$ cat src/rtl/codec_init_seq.sv
// ---------------------------------------------------------------------------
// codec_init_seq : steps an I2C writer through an 11-word codec init table
// Rev 1.0
// ---------------------------------------------------------------------------
`default_nettype none

module codec_init_seq #(
  parameter int GAP_CYC = 4,
  parameter int TIMEOUT = 8
) (
  input  logic        CLK,
  input  logic        RST,
  input  logic        go,
  input  logic        i2c_busy,
  output logic        i2c_start,
  output logic [15:0] i2c_data,
  output logic        busy,
  output logic        done,
  output logic        err,
  output logic [3:0]  idx
);

  localparam int             TO_W     = $clog2(TIMEOUT + 1);
  localparam logic [TO_W-1:0] TO_LAST = TO_W'(TIMEOUT - 1);
  localparam logic [3:0]     GAP_LAST = 4'(GAP_CYC);
  localparam logic [3:0]     IDX_LAST = 4'd10;

  typedef enum logic [2:0] {
    S_IDLE    = 3'd0,
    S_ISSUE   = 3'd1,
    S_WAIT_HI = 3'd2,
    S_WAIT_LO = 3'd3,
    S_GAP     = 3'd4,
    S_DONE    = 3'd5,
    S_ERR     = 3'd6
  } state_t;

  state_t          state, state_nx;
  logic [3:0]      idx_nx;
  logic [15:0]     data_nx;
  logic            start_nx, busy_nx, done_nx, err_nx;
  logic [3:0]      gap_cnt, gap_cnt_nx;
  logic [TO_W-1:0] to_cnt, to_cnt_nx;

  // Words are {reg_addr[6:0], value[8:0]}
  function automatic logic [15:0] entry(input logic [3:0] i);
    case (i)
      4'd0:    entry = 16'h1E00;
      4'd1:    entry = 16'h0017;
      4'd2:    entry = 16'h0217;
      4'd3:    entry = 16'h0479;
      4'd4:    entry = 16'h0679;
      4'd5:    entry = 16'h0812;
      4'd6:    entry = 16'h0A00;
      4'd7:    entry = 16'h0C00;
      4'd8:    entry = 16'h0E02;
      4'd9:    entry = 16'h1000;
      4'd10:   entry = 16'h1201;
      default: entry = 16'h0000;
    endcase
  endfunction

  always_ff @(posedge CLK or negedge RST) begin
    if (!RST) begin
      state     <= S_IDLE;
      idx       <= 4'd0;
      i2c_data  <= 16'h0000;
      i2c_start <= 1'b0;
      busy      <= 1'b0;
      done      <= 1'b0;
      err       <= 1'b0;
      gap_cnt   <= 4'd0;
      to_cnt    <= '0;
    end else begin
      state     <= state_nx;
      idx       <= idx_nx;
      i2c_data  <= data_nx;
      i2c_start <= start_nx;
      busy      <= busy_nx;
      done      <= done_nx;
      err       <= err_nx;
      gap_cnt   <= gap_cnt_nx;
      to_cnt    <= to_cnt_nx;
    end
  end

  always_comb begin
    state_nx   = state;
    idx_nx     = idx;
    data_nx    = i2c_data;
    start_nx   = 1'b0;
    busy_nx    = busy;
    done_nx    = done;
    err_nx     = err;
    gap_cnt_nx = gap_cnt;
    to_cnt_nx  = to_cnt;

    case (state)
      S_IDLE, S_DONE, S_ERR: begin
        if (go) begin
          state_nx   = S_ISSUE;
          idx_nx     = 4'd0;
          data_nx    = entry(4'd0);
          start_nx   = 1'b1;
          busy_nx    = 1'b1;
          done_nx    = 1'b0;
          err_nx     = 1'b0;
          gap_cnt_nx = 4'd0;
          to_cnt_nx  = '0;
        end
      end

      // to_cnt tracks cycles elapsed since i2c_start was raised
      S_ISSUE: begin
        state_nx  = S_WAIT_HI;
        to_cnt_nx = TO_W'(1);
      end

      S_WAIT_HI: begin
        if (i2c_busy) begin
          state_nx = S_WAIT_LO;
        end else if (to_cnt >= TO_LAST) begin
          state_nx = S_ERR;
          busy_nx  = 1'b0;
          err_nx   = 1'b1;
        end else begin
          to_cnt_nx = to_cnt + TO_W'(1);
        end
      end

      S_WAIT_LO: begin
        if (!i2c_busy) begin
          state_nx   = S_GAP;
          gap_cnt_nx = 4'd0;
        end
      end

      // Leaves on the (GAP_CYC+1)th edge after busy was seen low
      S_GAP: begin
        if (gap_cnt == GAP_LAST) begin
          if (idx == IDX_LAST) begin
            state_nx = S_DONE;
            done_nx  = 1'b1;
            busy_nx  = 1'b0;
          end else begin
            state_nx  = S_ISSUE;
            idx_nx    = idx + 4'd1;
            data_nx   = entry(idx + 4'd1);
            start_nx  = 1'b1;
            to_cnt_nx = '0;
          end
        end else begin
          gap_cnt_nx = gap_cnt + 4'd1;
        end
      end

      default: begin
        state_nx = S_IDLE;
        busy_nx  = 1'b0;
        done_nx  = 1'b0;
        err_nx   = 1'b0;
      end
    endcase
  end

endmodule

`default_nettype wire
$ cat config.mk
export PLATFORM = ihp-sg13g2
export DESIGN_NAME = codec_init_seq
export DESIGN_NICKNAME = d
export VERILOG_FILES = /design/src/rtl/codec_init_seq.sv
export SDC_FILE = /design/constraint.sdc
export NUM_CORES = 1
export LEC_CHECK = 0
export BUFFER_PORTS_ARGS = -buffer_cell sg13g2_buf_2
export CORE_ASPECT_RATIO = 1.2
export CORE_MARGIN = 17
export CORE_UTILIZATION = 50
export DETAILED_ROUTE_END_ITERATION = 8
export PLACE_DENSITY = 0.71
export REMOVE_ABC_BUFFERS = 1
export SYNTH_ARGS = -nofsm -noshare
export SYNTH_HDL_FRONTEND = slang
export SYNTH_SLANG_ARGS = --single-unit
$ cat constraint.sdc
create_clock -name CLK -period 1.9 [get_ports CLK]
set_input_delay 0.095 -clock CLK [delete_from_list [all_inputs] [get_ports CLK]]
set_output_delay 0.095 -clock CLK [all_outputs]
set_load 0.1 [all_outputs]
# After elaboration in Yosys (flattened, before gate mapping)
# Memory sizes are Yosys's and may differ from the RTL's.
# Index checks and enable logic that the tools add are counted.
# word_totals
in_bits,4
mem_bits_ro,176
out_inout_bits,24
reg_bits,35
mem_count,1
wordCells,90
# memory_table
memory,words,word_bits,rd,rd_ports_with_merged_regs,wr,line,rtl
(name not given),16,11,1,0,0,47,case (i)
# op_classes
reduce_logical,15
n_mux,40
eq_ne,18
n_lt_le_gt_ge,1
bitwise_logic,3
add_sub_neg,3
# ops
cell,n
16-bit 2-to-1 mux,3
4-bit 2-to-1 mux,9
16-bit case mux with 2 select lines,1
4-bit AND reduction,5
3-bit 2-to-1 mux,6
2-bit != test (second input constant),9
4-bit case mux with 4 select lines,1
3-bit case mux with 5 select lines,1
1-bit 2-to-1 mux,13
4-bit by 1-bit adder with 4-bit output (second input constant),3
4-bit case mux with 3 select lines,1
6-bit AND reduction,2
3-bit equality test (second input constant),3
3-bit OR reduction,3
4-bit case mux with 2 select lines,1
3-bit by 2-bit equality test with 1-bit output (second input constant),2
1-bit case mux with 3 select lines,2
4-bit by 3-bit equality test with 1-bit output (second input constant),1
4-bit equality test (second input constant),1
4-bit by 3-bit greater-or-equal comparator with 1-bit output (second input constant),1
1-bit case mux with 4 select lines,1
4-bit nonzero test,1
3-bit by 1-bit equality test with 1-bit output (second input constant),1
3-bit logical NOT,1
6 further kinds,8

# Longest topological paths before layout
# An unclocked memory read counts as a cell.
# depth
ltp_word,5
ltp_mapped,7
ltp_nobuf,5

# Least setup slack after synthesis
# OpenSTA, ideal clock, no wires.
# synth_path
path_kind,register to register
startpoint,reg idx[1]
endpoint,reg i2c_data[6]
setup_ps,126
t_arrival_ps,1355
path_stages_with_launch,6
t_required_ps,1774
synth_period_minus_slack_ps,1481
path_slack_ps,419
path_buffers,1
cell_sequence,dfrbpq_1 > nor2b_2 > nand3_1 > a22oi_1 > buf_8 > mux2_1
# synth_between
elab_chain_cells,5
word_cells_on_any_way,8
cone_classes,add/sub: 1; eq/ne: 2; mux: 3; reduce/logical: 1; memory: 1
# synth_lines
element,line,rtl
"start, declared",20,output logic [3:0] idx
"start signal, assigned",76,idx <= idx_nx;
4-bit by 1-bit adder with 4-bit output,148,data_nx = entry(idx + 4'd1);
memory 16 x 11 bit,n/a,
16-bit 2-to-1 mux,141,if (idx == IDX_LAST) begin
16-bit 2-to-1 mux,140,if (gap_cnt == GAP_LAST) begin
16-bit case mux with 2 select lines,98,case (state)
"end signal, assigned",77,i2c_data <= data_nx;
"end, declared",16,"output logic [15:0] i2c_data,"
# Parallel ways exist; a longest one is shown, timed or not. The select of a mux whose other input is x is not followed.
# A chain may end at the register's enable or synchronous reset.

# Final worst setup path
# layout_path
startpoint,reg state[0]
endpoint,reg i2c_data[0]
# layout_between
elab_chain_cells,4
word_cells_on_any_way,11
cone_classes,eq/ne: 6; mux: 1; reduce/logical: 4
# layout_lines
element,line,rtl
"start, declared",38,"state_t state, state_nx;"
"start signal, assigned",75,state <= state_nx;
3-bit equality test or 3-bit logical NOT (tied branches),98,
3-bit OR reduction,98,
2-bit != test (no source line) or 2-bit nonzero test (tied branches),n/a,
4-bit AND reduction (no source line),n/a,
# Parallel ways exist; a longest one is shown, timed or not.

==> results.py <==
metrics = {
    "cts": {
        "clockBufferDepth": 2,
        "holdBufCountCts": 0,
        "cts_max_level": 2,
        "clk_latency_ps": 210,
        "cts_inserted_buffers": 5,
        "clkSinkCount": 28,
        "post-cts-setup-buffers": 0,
        "cts_tree": "built",
        "cts_root_buffer": "buf_4",
        "cts_resized": 0,
        "path_clk_slew_ps": 60,
    },
    "synthesis": {
        "synth-seq-cells": 28,
        "synth_area_per_cell_um2": 15.1,
        "yosys.area.top_type_share_pct": 43.0,
        "synthCells": 211,
        "yosysTopAreaCell": "dfrbpq_1",
        "netlist_area_mm2": 0.00319,
        "ys_seq_area_share_pct": 43.0,
        "netlist_top_cells_area": "dfrbpq_1 (43%), mux2_1 (8.0%), o21ai_1 (6.8%), a21oi_1 (4.3%), nor2_1 (3.4%)",
        "yosysWarningCount": 1,
        "synth_cell_types": 30,
    },
    "placement": {
        "numPortBuffers": 22,
        "dpl.hpwl_um": 4370,
        "place_area_mm2": 0.00335,
        "gp_congestion": 0.480,
    },
    "drt": {
        "wirelength_um": 5600,
        "dr_wl_metal4_um": 256,
        "wl_per_cell_um": 23.1,
        "via_count": 1526,
        "dr.pass1.iters": 4,
        "drc_errors": 0,
        "first_iter_violations": 127,
        "ant_nets": 0,
        "wl_metal2_um": 2980,
        "vias_per_cell": 6.31,
        "wl_metal3_um": 2360,
    },
    "pwr": {
        "p_per_area_mw_per_mm2": 682,
        "leakagePower_nw": 179,
        "peakVddDrop_v": 0.00272,
    },
    "grt": {
        "grt_util_metal2_pct": 16.8,
        "grt_max_degree": 9,
        "grtUsageTotal_pct": 6.37,
        "globalRoutemetal4Util_pct": 0.262,
        "grt_pass1_wl_um": 9100,
        "grt_antenna_before_repair": 0,
        "grt_use_metal3_pct": 9.32,
        "top_usage_layer": "Metal2",
        "grt_pass1_vias": 1490,
        "overflow": 0,
    },
    "finish": {
        "multi_input_area_mm2": 0.00152,
        "n_antenna_cell": 0,
        "seq_area_mm2": 0.00137,
        "design_area_mm2": 0.00343,
        "synthToLayoutAreaGrowth_pct": 7.46,
        "fillCellCount": 336,
        "final_common_cell": "dfrbpq_1",
        "fin_nets": 248,
        "layout_common_cells": "dfrbpq_1 (28), o21ai_1 (24), buf_2 (22)",
        "layout-drive-gt1-share_pct": 13.2,
    },
    "min_path": {
        "hold_class": "input port to async pin",
    },
    "die": {
        "io_pins": 28,
        "start_util_pct": 52.9,
        "die_x_um": 107,
        "core_mm2": 0.00603,
        "num_rows": 22,
        "die_y_um": 121,
        "dieArea_mm2": 0.0130,
        "nWellTaps": 0,
    },
    "worst_setup_path": {
        "critical_path_class": "register to register",
        "path_max_fanout": 8,
        "start_kind": "register",
        "crit_arrival_ps": 1500,
        "crit_required_ps": 1980,
        "cp-end-kind": "register",
    },
    "timing": {
        "slew_headroom_pct": 90.5,
        "setup_viol": 0,
        "fin_crit_ps": 1420,
        "fin_skew_ps": 11.1,
        "grt_setup_unrepaired": "false",
        "fin_setup_tns_ps": 0,
        "max_freq_ghz": 0.706,
        "slew_violations": 0,
        "timing.final.crit_share_pct": 74.6,
        "finalHoldViolCount": 0,
        "tightest_slew_ps": 239,
        "drv_fanout": 0,
    },
    "flow_run": {
        "drv_cap": 0,
    },
    "run_status": {
        "status": "finished, final reports clean",
    },
}
## state kept, by name, summed over array words and instances, names as in the netlist
register	flops
i2c_data	9
gap_cnt	4
idx	4
to_cnt	4
state	3
busy	1
done	1
err	1
i2c_start	1
## synthesized netlist by cell type, drive strengths merged
| library cell | number |
|---|---|
| tielo | 1 |
| nor4 | 4 |
| mux2 | 14 |
| or2 | 4 |
| nor3 | 7 |
| nand4 | 2 |
| dfrbpq | 28 |
| nand3 | 5 |
| nand2 | 13 |
| o21ai | 24 |
| and2 | 6 |
| buf | 19 |
| nand3b | 1 |
| a22oi | 7 |
| a21o | 7 |
| a21oi | 15 |
| nand2b | 6 |
| inv | 15 |
| or3 | 1 |
| xor2 | 2 |
| nor2b | 9 |
| and3 | 1 |
| nor2 | 17 |
| a221oi | 3 |
## per-layer routing
| metal | vias to the layer above | part of all wire, % |
|---|---|---|
| Metal5 | - | 0 |
| Metal4 | 0 | 4.6 |
| Metal3 | 47 | 42 |
| Metal2 | 681 | 53 |
| Metal1 | 798 | - |
## worst paths after layout
check	start	to	slack, ps	depth (start not counted)
max	state[0]	i2c_data[0]	480	7
min	RST	err	140	1
max reg2reg	state[0]	i2c_data[0]	480	7
min reg2reg	busy	busy	310	2
max in group asynchronous	RST	idx[2]	1290	3
min in group CLK	i2c_busy	state[0]	160	3
## critical path, cell delays in order, from the launching register on
cell,delay (ps)
dfrbpq_1,240
buf_1,190
nor2_2,100
mux2_1,170
a22oi_1,210
buf_1,190
inv_2,60
mux2_1,130
## where the power goes
part	internal, mW	switching [mW]	total (mW)
logic	0.355	0.681	1.04
clock network	0.0976	0.126	0.224
registers	0.994	0.0833	1.08
total	1.45	0.890	2.34
## stage by stage
| step | worst slack, ps | cells | utilization, % | total power [mW] | hold WS (ps) |
|---|---|---|---|---|---|
| after floorplan | 105 | 196 | - | 1.88 | 191 |
| after global placement | 538 | 237 | 55.6 | 2.12 | 291 |
| after detailed placement | 531 | 237 | 55.6 | 2.12 | 297 |
| after CTS | 482 | 242 | 56.8 | 2.35 | 136 |
| after global routing | 343 | 242 | 56.8 | 2.47 | 129 |
| final | 483 | 242 | 56.8 | 2.34 | 138 |
## layout make-up
class | instances | share of cell area [%]
clock buffer | 5 | 2.12
tie | 5 | 1.06
timing repair buffer | 41 | 9.85
inverter | 15 | 2.44
multi-input combinational | 148 | 44.5
sequential | 28 | 40.0
## kinds of logic (layout without fill, tap and decap cells)
| kind of cell | after synthesis | count (layout) | synth area share [%] |
|---|---|---|---|
| and+or+nand+nor | 76 | 76 | 21.3 |
| AOI/OAI and AO/OA | 56 | 56 | 17.6 |
| buffers and inverters | 34 | 61 | 8.94 |
| DFF | 28 | 28 | 43.0 |
| muxes | 14 | 14 | 7.97 |
| xor gates and xnor gates | 2 | 2 | 0.911 |
| other | 1 | 5 | 0.228 |
(Power assumes the default switching activity.)
